File: src/rtl/uart_pkg.sv
// Shared types and frame builder for the UART transmit path.
// Build option: UART_TX_PARITY_EN puts odd parity in the parity slot; otherwise that slot is a second stop bit.
package uart_pkg;

  localparam int UART_DATA_BIT = 8;
  localparam int FRAME_BITS    = UART_DATA_BIT + 3;

  typedef enum logic [0:0] {TX_IDLE, TX_SEND} tx_state_t;

  // Frame as shifted out LSB first: start(0), data, parity slot, stop(1).
  function automatic logic [FRAME_BITS-1:0] build_frame(input logic [UART_DATA_BIT-1:0] data);
    logic par;
`ifdef UART_TX_PARITY_EN
    par = ~^data;
`else
    par = 1'b1;
`endif
    return {1'b1, par, data, 1'b0};
  endfunction

endpackage

File: src/rtl/uart_tx_fifo.sv
// Synchronous FIFO feeding the UART transmitter; DEPTH must be a power of 2.
module uart_tx_fifo #(
  parameter int DW    = 8,
  parameter int DEPTH = 4
) (
  input  logic                   clk,
  input  logic                   rst,
  input  logic                   push,
  input  logic                   pop,
  input  logic [DW-1:0]          wr_data,
  output logic [DW-1:0]          rd_data,
  output logic                   full,
  output logic                   empty,
  output logic [$clog2(DEPTH):0] count
);

  localparam int AW = $clog2(DEPTH);

  logic [DW-1:0] mem_q [DEPTH];
  logic [AW-1:0] wptr_q, wptr_d, rptr_q, rptr_d;
  logic [AW:0]   count_q, count_d;
  logic          do_push, do_pop;

  assign full    = (count_q == (AW+1)'(DEPTH));
  assign empty   = (count_q == '0);
  assign count   = count_q;
  assign rd_data = mem_q[rptr_q];

  // full is judged before any same-cycle pop, so a push into a full FIFO is always dropped.
  always_comb begin
    do_push = push && !full;
    do_pop  = pop && !empty;
    wptr_d  = do_push ? wptr_q + AW'(1) : wptr_q;
    rptr_d  = do_pop  ? rptr_q + AW'(1) : rptr_q;
    count_d = count_q;
    case ({do_push, do_pop})
      2'b10:   count_d = count_q + (AW+1)'(1);
      2'b01:   count_d = count_q - (AW+1)'(1);
      default: count_d = count_q;
    endcase
  end

  always_ff @(posedge clk) begin
    if (rst) begin
      wptr_q  <= '0;
      rptr_q  <= '0;
      count_q <= '0;
    end else begin
      wptr_q  <= wptr_d;
      rptr_q  <= rptr_d;
      count_q <= count_d;
    end
  end

  always_ff @(posedge clk) begin
    if (do_push) mem_q[wptr_q] <= wr_data;
  end

endmodule

File: src/rtl/uart_tx_buf.sv
// Buffered UART transmitter: FIFO plus 11-bit frame serialiser, LSB first, idle-high line.
// Build option: UART_TX_PARITY_EN (see uart_pkg) selects odd parity vs. a second stop bit.
module uart_tx_buf import uart_pkg::*; #(
  parameter int DATA_BIT   = UART_DATA_BIT,
  parameter int ITEM_COUNT = 4
) (
  input  logic                        clk,
  input  logic                        rst,
  input  logic [15:0]                 clkdiv,
  input  logic [DATA_BIT-1:0]         wr_data,
  input  logic                        wr_en,
  output logic                        full,
  output logic                        empty,
  output logic [$clog2(ITEM_COUNT):0] count,
  output logic                        busy,
  output logic                        ovf,
  output logic                        done,
  output logic                        tx
);

  localparam int BCW = $clog2(FRAME_BITS + 1);

  tx_state_t             state_q, state_d;
  logic [FRAME_BITS-1:0] sh_q, sh_d;
  logic [15:0]           div_q, div_d, cyc_q, cyc_d;
  logic [BCW-1:0]        bitcnt_q, bitcnt_d;
  logic                  tx_q, tx_d, done_q, done_d, ovf_q, ovf_d;
  logic                  pop, bit_end, last_bit;
  logic [DATA_BIT-1:0]   head;

  uart_tx_fifo #(.DW(DATA_BIT), .DEPTH(ITEM_COUNT)) u_fifo (
    .clk     (clk),
    .rst     (rst),
    .push    (wr_en),
    .pop     (pop),
    .wr_data (wr_data),
    .rd_data (head),
    .full    (full),
    .empty   (empty),
    .count   (count)
  );

  assign bit_end  = (cyc_q == div_q);
  assign last_bit = bit_end && (bitcnt_q == BCW'(FRAME_BITS - 1));

  always_ff @(posedge clk) begin
    if (rst) state_q <= TX_IDLE;
    else     state_q <= state_d;
  end

  always_comb begin
    state_d = state_q;
    case (state_q)
      TX_IDLE: if (!empty)  state_d = TX_SEND;
      TX_SEND: if (last_bit) state_d = TX_IDLE;
      default: state_d = TX_IDLE;
    endcase
  end

  // div_q is captured at load so clkdiv edits only affect the next frame.
  always_comb begin
    pop      = 1'b0;
    sh_d     = sh_q;
    div_d    = div_q;
    cyc_d    = cyc_q;
    bitcnt_d = bitcnt_q;
    done_d   = 1'b0;
    case (state_q)
      TX_IDLE: begin
        if (!empty) begin
          pop      = 1'b1;
          sh_d     = build_frame(head);
          div_d    = clkdiv;
          cyc_d    = '0;
          bitcnt_d = '0;
        end
      end
      TX_SEND: begin
        if (bit_end) begin
          cyc_d    = '0;
          sh_d     = {1'b1, sh_q[FRAME_BITS-1:1]};
          bitcnt_d = bitcnt_q + BCW'(1);
          done_d   = last_bit;
        end else begin
          cyc_d = cyc_q + 16'd1;
        end
      end
      default: ;
    endcase
    // tx_q mirrors the bit that will be current next cycle, so the line is glitch-free.
    tx_d  = (state_d == TX_SEND) ? sh_d[0] : 1'b1;
    ovf_d = wr_en && full;
  end

  always_ff @(posedge clk) begin
    if (rst) begin
      sh_q     <= '1;
      div_q    <= '0;
      cyc_q    <= '0;
      bitcnt_q <= '0;
      tx_q     <= 1'b1;
      done_q   <= 1'b0;
      ovf_q    <= 1'b0;
    end else begin
      sh_q     <= sh_d;
      div_q    <= div_d;
      cyc_q    <= cyc_d;
      bitcnt_q <= bitcnt_d;
      tx_q     <= tx_d;
      done_q   <= done_d;
      ovf_q    <= ovf_d;
    end
  end

  assign busy = (state_q != TX_IDLE);
  assign tx   = tx_q;
  assign done = done_q;
  assign ovf  = ovf_q;

endmodule

File: config.mk
export PLATFORM = asap7
export DESIGN_NAME = uart_tx_buf
export DESIGN_NICKNAME = d
export VERILOG_FILES = /design/src/rtl/uart_pkg.sv /design/src/rtl/uart_tx_fifo.sv /design/src/rtl/uart_tx_buf.sv
export SDC_FILE = /design/constraint.sdc
export NUM_CORES = 1
export LEC_CHECK = 0
export BUFFER_PORTS_ARGS = -buffer_cell BUFx2_ASAP7_75t_R
export CAP_MARGIN = 5
export CELL_PAD_IN_SITES_DETAIL_PLACEMENT = 0
export CELL_PAD_IN_SITES_GLOBAL_PLACEMENT = 2
export CORE_ASPECT_RATIO = 0.9
export CORE_UTILIZATION = 25
export CORNER = BC
export DETAILED_ROUTE_END_ITERATION = 12
export PLACE_DENSITY = 0.53
export SLEW_MARGIN = 40
export SYNTH_ARGS = -nofsm -noshare
export SYNTH_HDL_FRONTEND = slang
export SYNTH_SLANG_ARGS = --single-unit
File: constraint.sdc
# times in ps, capacitances in fF
create_clock -name clk -period 270 [get_ports clk]
set_clock_uncertainty 10 [all_clocks]
set_input_delay 40.5 -clock clk [delete_from_list [all_inputs] [get_ports clk]]
set_output_delay 40.5 -clock clk [all_outputs]
set_load 10 [all_outputs]
==> flow_summary.rst, run 1 <==
.. list-table::
   :header-rows: 1

   * - Metric
     - Value
   * - Result of the run
     - completed
   * - Overflow left after global routing
     - 0
   * - CP endpoint kind
     - register
   * - PwrDens
     - 30,100 mW/mm²
   * - Placement-stage worst setup slack
     - 21.1 ps
   * - Post-synthesis sequential area ratio
     - 0.436
   * - IO buf count
     - 35
   * - Global-route wire length before repair
     - 1.98 mm
   * - Die area
     - 313 µm²
   * - Number of search-and-repair iterations in the first detailed-routing pass
     - 3
   * - Postcts setup bufs
     - 0
   * - Area growth, synth to finish
     - 15.9%
   * - Number of warning messages in the yosys log
     - 1
   * - Final cycle utilization of the critical path
     - 0.914
   * - Antenna diode count
     - 0
   * - Die Span X
     - 18.5 µm
   * - Most area-hungry cell type in the Yosys netlist
     - DFFHQNx1
   * - Drt drc
     - 0
   * - Flip-flop and latch count after synthesis
     - 92
   * - Post-detailed-placement half-perimeter wirelength
     - 903 µm
   * - Total of hold buffers inserted after clock tree synthesis
     - 26
   * - Cts bufs inserted
     - 9
   * - Slew at the pin closest to its max-slew limit
     - 80.9 ps
   * - Maximum buffer depth of the clock tree
     - 2
   * - Delay of the slowest critical-path stage
     - 52 ps
   * - Vias per cell
     - 6.43
   * - Post-layout instance count excluding filler cells
     - 647
   * - Post-route setup slack
     - 23.1 ps
   * - Crit path kind
     - reg -> reg
   * - Kind of path behind the tightest hold check
     - in -> reg
   * - Final weighted congestion of routability-driven global placement
     - 0.542
   * - Distinct cells, synth
     - 27
   * - CTS Root Buffer Type
     - BUFx4
   * - Req. time, crit path
     - 309 ps
   * - Initial Utilization
     - 0.256
   * - Endpoints failing setup
     - 0
   * - Number of standard cells after synthesis
     - 470
   * - Path depth of the worst reg2reg path
     - 6
   * - Total Wirelength
     - 1.27 mm
   * - Most common library cell in the layout ignoring fill and taps
     - DFFHQNx1
   * - Ports
     - 36
   * - Number of global-route vias before repair
     - 3,936
   * - Final Hold Violating Endpoints
     - 0
   * - Final net count
     - 561
   * - Leakage power total
     - 42.5 nW
   * - Routed wire per std cell
     - 1.96 µm
   * - Synthesized cell area
     - 61.5 µm²
   * - Antenna viol nets, final
     - 0
   * - Floorplan Core Area
     - 240 µm²
   * - Floorplan die height
     - 16.9 µm
   * - Latest clock arrival within the worst-skew pair
     - 50 ps
   * - Clock tree from TritonCTS
     - built
   * - Critical-path maximum fanout
     - 10
   * - Share of cells above drive strength 1
     - 0.323
   * - Via count
     - 4,157
   * - Max H-tree Level
     - 3
   * - Cells on Worst Hold Path
     - 3
   * - Number of instances resized during post-cts repair
     - 0
   * - FMAX
     - 4050 MHz
   * - Post-route setup TNS
     - 0 ps
   * - Cell types with the largest area share after synthesis
     - DFFHQNx1 44%, AO21x1 8.8%, NOR2x1 7.0%
   * - Total number of clock tree sinks
     - 92
   * - Pins over their slew limit
     - 0
   * - Worst voltage drop across the vdd grid
     - 8690 µV
   * - Total number of placement rows
     - 54
   * - Max transition margin
     - 0.747
   * - First-iteration detailed-routing DRC count
     - 121
   * - Clock period minus final worst setup slack
     - 247 ps
   * - Most frequent cells in the layout
     - 92 x DFFHQNx1, 62 x AO21x1, 61 x BUFx2
   * - Fin area
     - 71.3 µm²
   * - Area of placed instances
     - 66.9 µm²
   * - Per-instance average area after synthesis
     - 0.131 µm²
   * - Unrepaired setup endpoints after global routing
     - false
   * - Total routing resource utilization after global routing
     - 0.0505
   * - Syn_nets
     - 497
   * - Number of maximum-capacitance violations
     - 0
   * - Launching element type of the critical path
     - register
   * - Cells traversed along the worst timing path
     - XOR2x2 -> OR4x1 -> OR5x1 -> OR2x2 -> OA211x2 -> OA211x2
   * - Maximum number of pins on one net before global-route repair
     - 33
   * - Clock input transition at the sequential cells of the worst setup and hold paths
     - 22 ps
   * - Cell seen most often among critical-path stages
     - OA211x2
   * - Data arrival time of the critical path
     - 286 ps
   * - Slowest CP cell
     - DFFHQNx1
   * - Placed Cells
     - 605
   * - Post-synth top area share
     - 0.436
-- cell families (layout without fill, tap and decap cells) --
group | Yosys count | in the layout | share of synthesized area
AO/OA/AOI/OAI | 121 | 121 | 0.206
XOR/XNOR | 22 | 22 | 0.0576
buffers and inverters | 79 | 148 | 0.0734
flip-flops | 92 | 92 | 0.436
AND/OR/NAND/NOR | 156 | 156 | 0.227
-- flip-flops by register name (all words and copies together) (netlist names), named ones only --
signal         count
u_fifo.wptr_q      2
bitcnt_q           4
u_fifo.mem_q      32
done               1
busy               1
cyc_q             16
div_q             16
ovf                1
u_fifo.rptr_q      2
tx                 1
sh_q              11
u_fifo.count       3
-- cell type report --
class	instances	area (µm²)
clock inverter	4	0.598
multi-input combinational	299	30.2
fill	1117	169
tap	108	3.15
sequential	92	26.8
inverter	51	2.27
timing repair buffer	81	6.37
clock buffer	12	1.91
-- worst max-delay path, delay by kind of cell, from the launching register on --
| family | cells | cell delay [ps] |
|---|---|---|
| xor+xnor | 1 | 24 |
| flops | 1 | 52 |
| simple gates | 3 | 83 |
| compound gates | 2 | 73 |
-- metal layers --
metal | routed length, µm | track usage
M3 | 541 | 0.0879
M4 | 68 | 0.0179
M7 | 0 | 0
M2 | 619 | 0.127
M6 | 0 | 0
M5 | 37 | 0.0160
-- Yosys cell counts (all sizes together) --
library cell / count
OR2: 9
BUF: 28
XNOR2: 4
AO32: 2
DFFHQN: 92
OAI21: 4
OR5: 5
OA21: 5
OAI22: 1
AND3: 20
AO221: 12
AO21: 62
NAND2: 34
OR4: 8
AND4: 5
OR3: 17
INV: 51
NOR2: 49
AOI211: 1
XOR2: 18
AOI21: 5
OA211: 29
AND2: 9
-- report_power, final --
| group | internal (W) | switching (W) | leakage [nW] |
|---|---|---|---|
| registers | 0.000784 | 0.000115 | 14.3 |
| clock network | 0.000199 | 0.000199 | 1.99 |
| logic | 0.000428 | 0.000424 | 26.2 |
| total | 0.00141 | 0.000738 | 42.5 |
-- metrics by stage --
stage	hold WS [ps]	util	total power, W
after floorplan	23.1	-	0.00164
after global placement	24.5	0.279	0.00177
after detailed placement	24.3	0.279	0.00177
after CTS	0.564	0.297	0.00217
after global routing	0.610	0.297	0.00223
final	2.62	0.297	0.00215
-- path summary, 6_finish.rpt --
check,startpoint,endpoint,slack [ps]
worst min register to register,sh_q[10]$_SDFFE_PP1P_,sh_q[10]$_SDFFE_PP1P_,25
worst max-delay path,cyc_q[3]$_SDFFE_PP0P_,cyc_q[13]$_SDFFE_PP0P_,23
worst min-delay path,wr_en,ovf$_SDFF_PP0_,3
worst max register to register,cyc_q[3]$_SDFFE_PP0P_,cyc_q[13]$_SDFFE_PP0P_,23
(Power assumes the default switching activity.)
==> run 2, diff against run 1 <==
Settings changed: CORE_UTILIZATION 25 to 40, PLACE_DENSITY 0.53 to 0.78.
==> run 2 against run 1 <==
Against the previous run: final cell count shrank 4.6%; total power shrank 3.7%; hold slack gained 1.5 ps; core utilization grew 16 points; combinational power shrank 2%; critical path depth is the same; maximum frequency grew 3.2%; clock power shrank 15%; flip-flop and latch count is the same.
==> flow_summary.rst, run 2 (synthesis results as in run 1) <==
.. list-table::
   :header-rows: 1

   * - Metric
     - Value
   * - Result of the run
     - completed (unchanged)
   * - CP endpoint kind
     - register (unchanged)
   * - Kind of path behind the tightest hold check
     - in -> reg (unchanged)
   * - Endpoints failing setup
     - 0 (unchanged)
   * - Ports
     - 36 (unchanged)
   * - Cts bufs inserted
     - 9 (unchanged)
   * - Max transition margin
     - 0.714 (was 0.747)
   * - PwrDens
     - 29,800 mW/mm² (was 30,100 mW/mm²)
   * - Worst voltage drop across the vdd grid
     - 6940 µV (was 8690 µV)
   * - Final Hold Violating Endpoints
     - 0 (unchanged)
   * - Total number of placement rows
     - 43 (was 54)
   * - Slowest CP cell
     - DFFHQNx1 (unchanged)
   * - Final net count
     - 554 (was 561)
   * - Clock tree from TritonCTS
     - built (unchanged)
   * - Postcts setup bufs
     - 0 (unchanged)
   * - Critical-path maximum fanout
     - 10 (unchanged)
   * - Post-route setup TNS
     - 0 ps (unchanged)
   * - Cell seen most often among critical-path stages
     - OA211x2 (unchanged)
   * - Die Span X
     - 15.1 µm (was 18.5 µm)
   * - Biggest register
     - u_fifo.mem_q (unchanged)
   * - M4 wire len
     - 82 µm (was 68 µm)
   * - Buf+Inv Stages, Crit Path
     - 0 (unchanged)
   * - Clock period minus final worst setup slack
     - 239 ps (was 247 ps)
   * - Floorplan die height
     - 13.8 µm (was 16.9 µm)
   * - Routed wire per std cell
     - 1.77 µm (was 1.96 µm)
   * - Req. time, crit path
     - 308 ps (was 309 ps)
   * - Total Wirelength
     - 1.09 mm (was 1.27 mm)
   * - Cells traversed along the worst timing path
     - XOR2x2 -> OR4x1 -> OR5x1 -> OR2x2 -> OA211x2 -> OA211x2 (unchanged)
   * - Total number of clock tree sinks
     - 92 (unchanged)
   * - Die area
     - 208 µm² (was 313 µm²)
   * - Max H-tree Level
     - 3 (unchanged)
   * - Most common library cell in the layout ignoring fill and taps
     - DFFHQNx1 (unchanged)
   * - Drt drc
     - 0 (unchanged)
   * - Vias per cell
     - 6.57 (was 6.43)
   * - Maximum number of pins on one net before global-route repair
     - 33 (unchanged)
   * - Cell family contributing the most delay on the critical path
     - simple AND/OR/NAND/NOR gates (unchanged)
   * - Total Power
     - 0.00207 W (was 0.00215 W)
   * - Capture point of the worst reg-to-reg path
     - cyc_q[13]$_SDFFE_PP0P_ (unchanged)
   * - First-iteration detailed-routing DRC count
     - 72 (was 121)
   * - Cells on Worst Hold Path
     - 3 (unchanged)
   * - Global-route wire length before repair
     - 1.77 mm (was 1.98 mm)
   * - Number of instances resized during post-cts repair
     - 0 (unchanged)
   * - Via count
     - 4,056 (was 4,157)
   * - M2 layer wirelength in the final routing
     - 502 µm (was 619 µm)
   * - Total length of routed M3 wires
     - 480 µm (was 541 µm)
   * - Final cycle utilization of the critical path
     - 0.886 (was 0.914)
   * - Area growth, synth to finish
     - 12.7% (was 15.9%)
   * - Leakage power total
     - 41.3 nW (was 42.5 nW)
   * - Largest registers ranked by flip-flop count
     - u_fifo.mem_q: 32 flops, cyc_q: 16 flops, div_q: 16 flops (unchanged)
   * - Data arrival time of the critical path
     - 277 ps (was 286 ps)
   * - IO buf count
     - 35 (unchanged)
   * - M4 GRT Util
     - 0.0263 (was 0.0179)
   * - Antenna diode count
     - 0 (unchanged)
   * - CTS Root Buffer Type
     - BUFx4 (unchanged)
   * - Origin of the critical flop-to-flop path
     - cyc_q[3]$_SDFFE_PP0P_ (unchanged)
   * - Worst hold endpoint
     - ovf$_SDFF_PP0_ (unchanged)
   * - Number of search-and-repair iterations in the first detailed-routing pass
     - 3 (unchanged)
   * - M2 track demand over resource in global routing
     - 0.168 (was 0.127)
   * - Crit path kind
     - reg -> reg (unchanged)
   * - Flip-flop count of the largest register after layout
     - 32 (unchanged)
   * - Share of cells above drive strength 1
     - 0.313 (was 0.323)
   * - Clock input transition at the sequential cells of the worst setup and hold paths
     - 21 ps (was 22 ps)
   * - Overflow left after global routing
     - 0 (unchanged)
   * - Unrepaired setup endpoints after global routing
     - false (unchanged)
   * - Number of global-route vias before repair
     - 3,779 (was 3,936)
   * - Most utilized layer in the global route result
     - M2 (unchanged)
   * - Number of maximum-capacitance violations
     - 0 (unchanged)
   * - Slew at the pin closest to its max-slew limit
     - 91.7 ps (was 80.9 ps)
   * - Floorplan Core Area
     - 151 µm² (was 240 µm²)
   * - Most frequent cells in the layout
     - 92 x DFFHQNx1, 62 x AO21x1, 61 x BUFx2 (unchanged)
   * - Worst-case register-to-register setup slack
     - 31 ps (was 23 ps)
   * - Count of fill cells added during filler insertion
     - 815 (was 1,117)
   * - Initial Utilization
     - 0.407 (was 0.256)
   * - Path depth of the worst reg2reg path
     - 6 (unchanged)
   * - Pins over their slew limit
     - 0 (unchanged)
   * - Antenna viol nets, final
     - 0 (unchanged)
   * - Delay of the slowest critical-path stage
     - 51 ps (was 52 ps)
   * - Maximum buffer depth of the clock tree
     - 2 (unchanged)
   * - Launching element type of the critical path
     - register (unchanged)
   * - Total of hold buffers inserted after clock tree synthesis
     - 25 (was 26)
   * - M3 Use GR
     - 0.117 (was 0.0879)
   * - Post-detailed-placement half-perimeter wirelength
     - 771 µm (was 903 µm)
   * - Origin of the worst min-delay path
     - wr_en (unchanged)
   * - Total routing resource utilization after global routing
     - 0.0667 (was 0.0505)
   * - Final weighted congestion of routability-driven global placement
     - 0.518 (was 0.542)
   * - FMAX
     - 4180 MHz (was 4050 MHz)
   * - Latest clock arrival within the worst-skew pair
     - 49 ps (was 50 ps)
run 2: changes by cell type in the layout (fill, tap and decap cells not counted), sizes merged:
cell,change
BUF,-6
CKINVDC,-1
INV,-1
run 2: through the flow:
stage                      util  setup slack, ps  hold slack, ps  cells  cell area [µm²]
after floorplan               -            0.870            23.1    470             61.6
after global placement    0.435             29.1            24.3    577             65.7
after detailed placement  0.435             27.5            24.0    577             65.7
after CTS                 0.459             29.9            2.73    617             69.3
after global routing      0.459             24.8            1.94    617             69.3
final                     0.459             30.7            4.10    617             69.3
run 2: worst min-delay path, stage by stage:
cell and delay (ps):
BUFx2 11, BUFx2 14, AND3x1 11
run 2: final cells by class:
cell class              count  area (µm²)  area share
multi-input cells         299        30.2       0.436
inverters                  51        2.27      0.0328
flip-flops and latches     92        26.8       0.387
well taps                  86        2.51      0.0362
clock inverters             2       0.175     0.00252
clock buffers              13        1.69      0.0244
repair buffers             74        5.66      0.0816
run 2: worst max-delay path by stage:
stage	start	endpoint	slack, ps	depth (start not counted)
global route	u_fifo.count[0]$_SDFFE_PP0P_	empty	25	4
CTS	u_fifo.count[0]$_SDFFE_PP0P_	empty	30	4
finish	cyc_q[3]$_SDFFE_PP0P_	cyc_q[13]$_SDFFE_PP0P_	31	6
global placement	cyc_q[14]$_SDFFE_PP0P_	cyc_q[13]$_SDFFE_PP0P_	29	6
detailed placement	cyc_q[14]$_SDFFE_PP0P_	cyc_q[13]$_SDFFE_PP0P_	28	6
floorplan	u_fifo.count[2]$_SDFFE_PP0P_	u_fifo.mem_q[1][6]$_DFFE_PP_	0.9	8
run 2: per-layer routing:
layer	vias to the layer above	part of all wire
M7	-	0
M5	0	0.025
M3	165	0.44
M6	0	0
M4	32	0.075
M2	2156	0.46
M1	1703	-
run 2: report_power, final:
part           internal (W)  switching (W)  leakage [nW]  total [W]
registers          0.000784       0.000112          14.3   0.000896
logic              0.000418       0.000415          25.5   0.000834
clock network      0.000164       0.000175          1.54   0.000339
==> run 3, diff against run 2 <==
Settings changed: ABC_AREA set to 1, PLACE_DENSITY 0.78 to 0.77.
==> run 3 against run 2 <==
Against the previous run: wire length is 16% higher; hold slack better by 0.53 ps; non-clock buffer count is 3 lower; flip-flop and latch count stayed put; critical path type unchanged; critical endpoint is now busy$_SDFF_PP0_; highest routed layer unchanged.
==> flow_summary.rst, run 3 <==
.. list-table::
   :header-rows: 1

   * - Metric
     - Value
   * - Result of the run
     - completed (unchanged)
   * - Final Hold Violating Endpoints
     - 0 (unchanged)
   * - Capture point of the worst reg-to-reg path
     - busy$_SDFF_PP0_ (was cyc_q[13]$_SDFFE_PP0P_)
   * - Per-instance average area after synthesis
     - 0.130 µm² (was 0.131 µm²)
   * - FMAX
     - 4300 MHz (was 4180 MHz)
   * - Launching element type of the critical path
     - register (unchanged)
   * - Leakage power total
     - 48.9 nW (was 41.3 nW)
   * - Maximum buffer depth of the clock tree
     - 2 (unchanged)
   * - Die area
     - 241 µm² (was 208 µm²)
   * - Flip-flop count of the largest register after layout
     - 32 (unchanged)
   * - Crit path kind
     - reg -> reg (unchanged)
   * - Area of placed instances
     - 76.3 µm² (was 65.7 µm²)
   * - First-iteration detailed-routing DRC count
     - 66 (was 72)
   * - IO buf count
     - 35 (unchanged)
   * - Max H-tree Level
     - 3 (unchanged)
   * - Post-synthesis sequential area ratio
     - 0.367 (was 0.436)
   * - Pins over their slew limit
     - 0 (unchanged)
   * - Post-layout instance count excluding filler cells
     - 714 (was 617)
   * - Max transition margin
     - 0.722 (was 0.714)
   * - Endpoints failing setup
     - 0 (unchanged)
   * - Dominant cell by count in the synthesized netlist
     - NAND2x1 (was DFFHQNx1)
   * - Global-route wire length before repair
     - 2.10 mm (was 1.77 mm)
   * - Clock tree from TritonCTS
     - built (unchanged)
   * - Latest clock arrival within the worst-skew pair
     - 50 ps (was 49 ps)
   * - Floorplan Core Area
     - 180 µm² (was 151 µm²)
   * - CP endpoint kind
     - register (unchanged)
   * - Number of warning messages in the yosys log
     - 1 (unchanged)
   * - Total Power
     - 0.00210 W (was 0.00207 W)
   * - Synthesized cell area
     - 73.1 µm² (was 61.5 µm²)
   * - Most common library cells after synthesis
     - 93 x NAND2x1, 92 x DFFHQNx1, 54 x AO21x1, 50 x INVx1, 48 x NOR2x1 (was 92 x DFFHQNx1, 62 x AO21x1, 49 x INVx1, 49 x NOR2x1, 34 x NAND2x1)
   * - Ports
     - 36 (unchanged)
   * - Number of global-route vias before repair
     - 4,375 (was 3,779)
   * - Post-detailed-placement half-perimeter wirelength
     - 926 µm (was 771 µm)
   * - Floorplan die height
     - 14.8 µm (was 13.8 µm)
   * - Cell types with the largest area share after synthesis
     - DFFHQNx1 37%, NAND2x1 11%, AO21x1 6.5% (was DFFHQNx1 44%, AO21x1 8.8%, NOR2x1 7.0%)
   * - Post-synth top area share
     - 0.367 (was 0.436)
   * - Via count
     - 4,546 (was 4,056)
   * - Total Wirelength
     - 1.26 mm (was 1.09 mm)
   * - Fin area
     - 80.3 µm² (was 69.3 µm²)
   * - Postcts setup bufs
     - 0 (unchanged)
   * - Flip-flop and latch count after synthesis
     - 92 (unchanged)
   * - Antenna diode count
     - 0 (unchanged)
   * - Maximum number of pins on one net before global-route repair
     - 33 (unchanged)
   * - Req. time, crit path
     - 297 ps (was 308 ps)
   * - Cells on Worst Hold Path
     - 3 (unchanged)
   * - Unrepaired setup endpoints after global routing
     - false (unchanged)
   * - PwrDens
     - 26,200 mW/mm² (was 29,800 mW/mm²)
   * - Post-synth ARST share
     - 0 (unchanged)
   * - Total routing resource utilization after global routing
     - 0.0671 (was 0.0667)
   * - Placed Cells
     - 673 (was 577)
   * - Most area-hungry cell type in the Yosys netlist
     - DFFHQNx1 (unchanged)
   * - Post-route setup slack
     - 37.4 ps (was 30.7 ps)
   * - Share of cells above drive strength 1
     - 0.331 (was 0.313)
   * - Number of search-and-repair iterations in the first detailed-routing pass
     - 3 (unchanged)
   * - Worst hold endpoint
     - ovf$_SDFF_PP0_ (unchanged)
   * - Distinct cells, synth
     - 35 (was 27)
   * - Final net count
     - 642 (was 554)
   * - Count of fill cells added during filler insertion
     - 952 (was 815)
   * - Total number of clock tree sinks
     - 92 (unchanged)
   * - Drt drc
     - 0 (unchanged)
   * - Cts bufs inserted
     - 9 (unchanged)
   * - Total number of placement rows
     - 47 (was 43)
   * - Origin of the critical flop-to-flop path
     - cyc_q[0]$_SDFFE_PP0P_ (was cyc_q[3]$_SDFFE_PP0P_)
   * - Number of standard cells after synthesis
     - 562 (was 470)
   * - Overflow left after global routing
     - 0 (unchanged)
   * - Slew at the pin closest to its max-slew limit
     - 89.0 ps (was 91.7 ps)
   * - Data arrival time of the critical path
     - 260 ps (was 277 ps)
   * - Antenna viol nets, final
     - 0 (unchanged)
   * - Most common library cell in the layout ignoring fill and taps
     - NAND2x1 (was DFFHQNx1)
   * - Path depth of the worst reg2reg path
     - 7 (was 6)
   * - Vias per cell
     - 6.37 (was 6.57)
   * - Clock input transition at the sequential cells of the worst setup and hold paths
     - 22 ps (was 21 ps)
   * - Multi-input logic area
     - 40.5 µm² (was 30.2 µm²)
   * - Clock period minus final worst setup slack
     - 233 ps (was 239 ps)
   * - Most frequent cells in the layout
     - 93 x NAND2x1, 92 x DFFHQNx1, 60 x BUFx2 (was 92 x DFFHQNx1, 62 x AO21x1, 61 x BUFx2)
   * - Final cycle utilization of the critical path
     - 0.861 (was 0.886)
   * - Final weighted congestion of routability-driven global placement
     - 0.529 (was 0.518)
   * - Placement-stage worst setup slack
     - 35.7 ps (was 27.5 ps)
   * - Number of maximum-capacitance violations
     - 0 (unchanged)
   * - Post-route setup TNS
     - 0 ps (unchanged)
   * - Primary FF master, synth
     - DFFHQNx1 (unchanged)
   * - Area growth, synth to finish
     - 9.88% (was 12.7%)
   * - Die Span X
     - 16.2 µm (was 15.1 µm)
   * - Largest registers ranked by flip-flop count
     - u_fifo.mem_q: 32 flops, cyc_q: 16 flops, div_q: 16 flops (unchanged)
   * - Critical-path maximum fanout
     - 11 (was 10)
   * - Biggest register
     - u_fifo.mem_q (unchanged)
   * - CTS Root Buffer Type
     - BUFx4 (unchanged)
   * - Worst-case register-to-register setup slack
     - 37 ps (was 31 ps)
   * - Kind of path behind the tightest hold check
     - in -> reg (unchanged)
   * - Syn_nets
     - 589 (was 497)
   * - Flip-flop and latch area
     - 26.8 µm² (unchanged)
   * - Worst voltage drop across the vdd grid
     - 5490 µV (was 6940 µV)
   * - Origin of the worst min-delay path
     - wr_en (unchanged)
   * - Routed wire per std cell
     - 1.77 µm (about the same)
   * - Initial Utilization
     - 0.405 (was 0.407)
[run 3: worst max-delay path by stage]
stage / start / end / slack, ps / depth (start not counted)
floorplan: u_fifo.count[2]$_SDFFE_PP0P_ / u_fifo.mem_q[0][1]$_DFFE_PP_ / 50 / 8
global placement: cyc_q[6]$_SDFFE_PP0P_ / sh_q[10]$_SDFFE_PP1P_ / 41 / 7
detailed placement: cyc_q[6]$_SDFFE_PP0P_ / bitcnt_q[3]$_SDFFE_PP0P_ / 36 / 8
CTS: cyc_q[0]$_SDFFE_PP0P_ / busy$_SDFF_PP0_ / 36 / 7
global route: cyc_q[9]$_SDFFE_PP0P_ / busy$_SDFF_PP0_ / 27 / 7
finish: cyc_q[0]$_SDFFE_PP0P_ / busy$_SDFF_PP0_ / 37 / 7
[run 3: layout make-up]
| type | instances | area share |
|---|---|---|
| clock buffer | 13 | 0.0242 |
| clock inverter | 3 | 0.00327 |
| inverter | 55 | 0.0318 |
| multi-input combinational | 386 | 0.505 |
| sequential | 92 | 0.334 |
| tap | 94 | 0.0341 |
| timing repair buffer | 71 | 0.0679 |
[run 3: what timing repair did]
item,4_1_cts,5_1_grt
resized for setup,0,0
setup endpoints to repair,0,0
hold buffers,25,0
endpoints found under the hold margin,41,0
[run 3: logic make-up (layout without fill, tap and decap cells)]
group | count (synthesis) | in the layout | share of synthesized area
DFF | 92 | 92 | 0.367
AOI/OAI and AO/OA | 154 | 154 | 0.215
xor gates and xnor gates | 38 | 38 | 0.0862
and+or+nand+nor | 194 | 194 | 0.253
buffers and inverters | 84 | 142 | 0.0784
[run 3: layer usage]
metal  track usage  wire length, µm  part of all wire  up-vias
M2           0.172              617              0.49     2483
M1               -                -                 -     1898
M7               0                0                 0        -
M6               0                0                 0        0
M3           0.118              552              0.44      137
M4          0.0236               63             0.050       28
M5          0.0162               28             0.022        0
[run 3: critical path, stage by stage, from the launching register on]
cell and delay, ps:
DFFHQNx1 64, XOR2x1 23, NOR2x1 12, NAND2x1 14, NOR2x2 14, NAND3x1 41, INVx2 22, AOI21x1 16
[run 3: stage by stage]
stage / hold WS, ps / util
after floorplan: 30.5 / -
after global placement: 33.1 / 0.423
after global routing: 0.867 / 0.446
after detailed placement: 32.9 / 0.423
after CTS: 2.58 / 0.446
final: 4.63 / 0.446
[run 3: power breakdown]
part | internal [W] | switching (W) | total (W)
Combinational | 0.000412 | 0.000474 | 0.000887
Clock | 0.000195 | 0.000189 | 0.000384
Sequential | 0.000719 | 0.000114 | 0.000833
Total | 0.00133 | 0.000777 | 0.00210
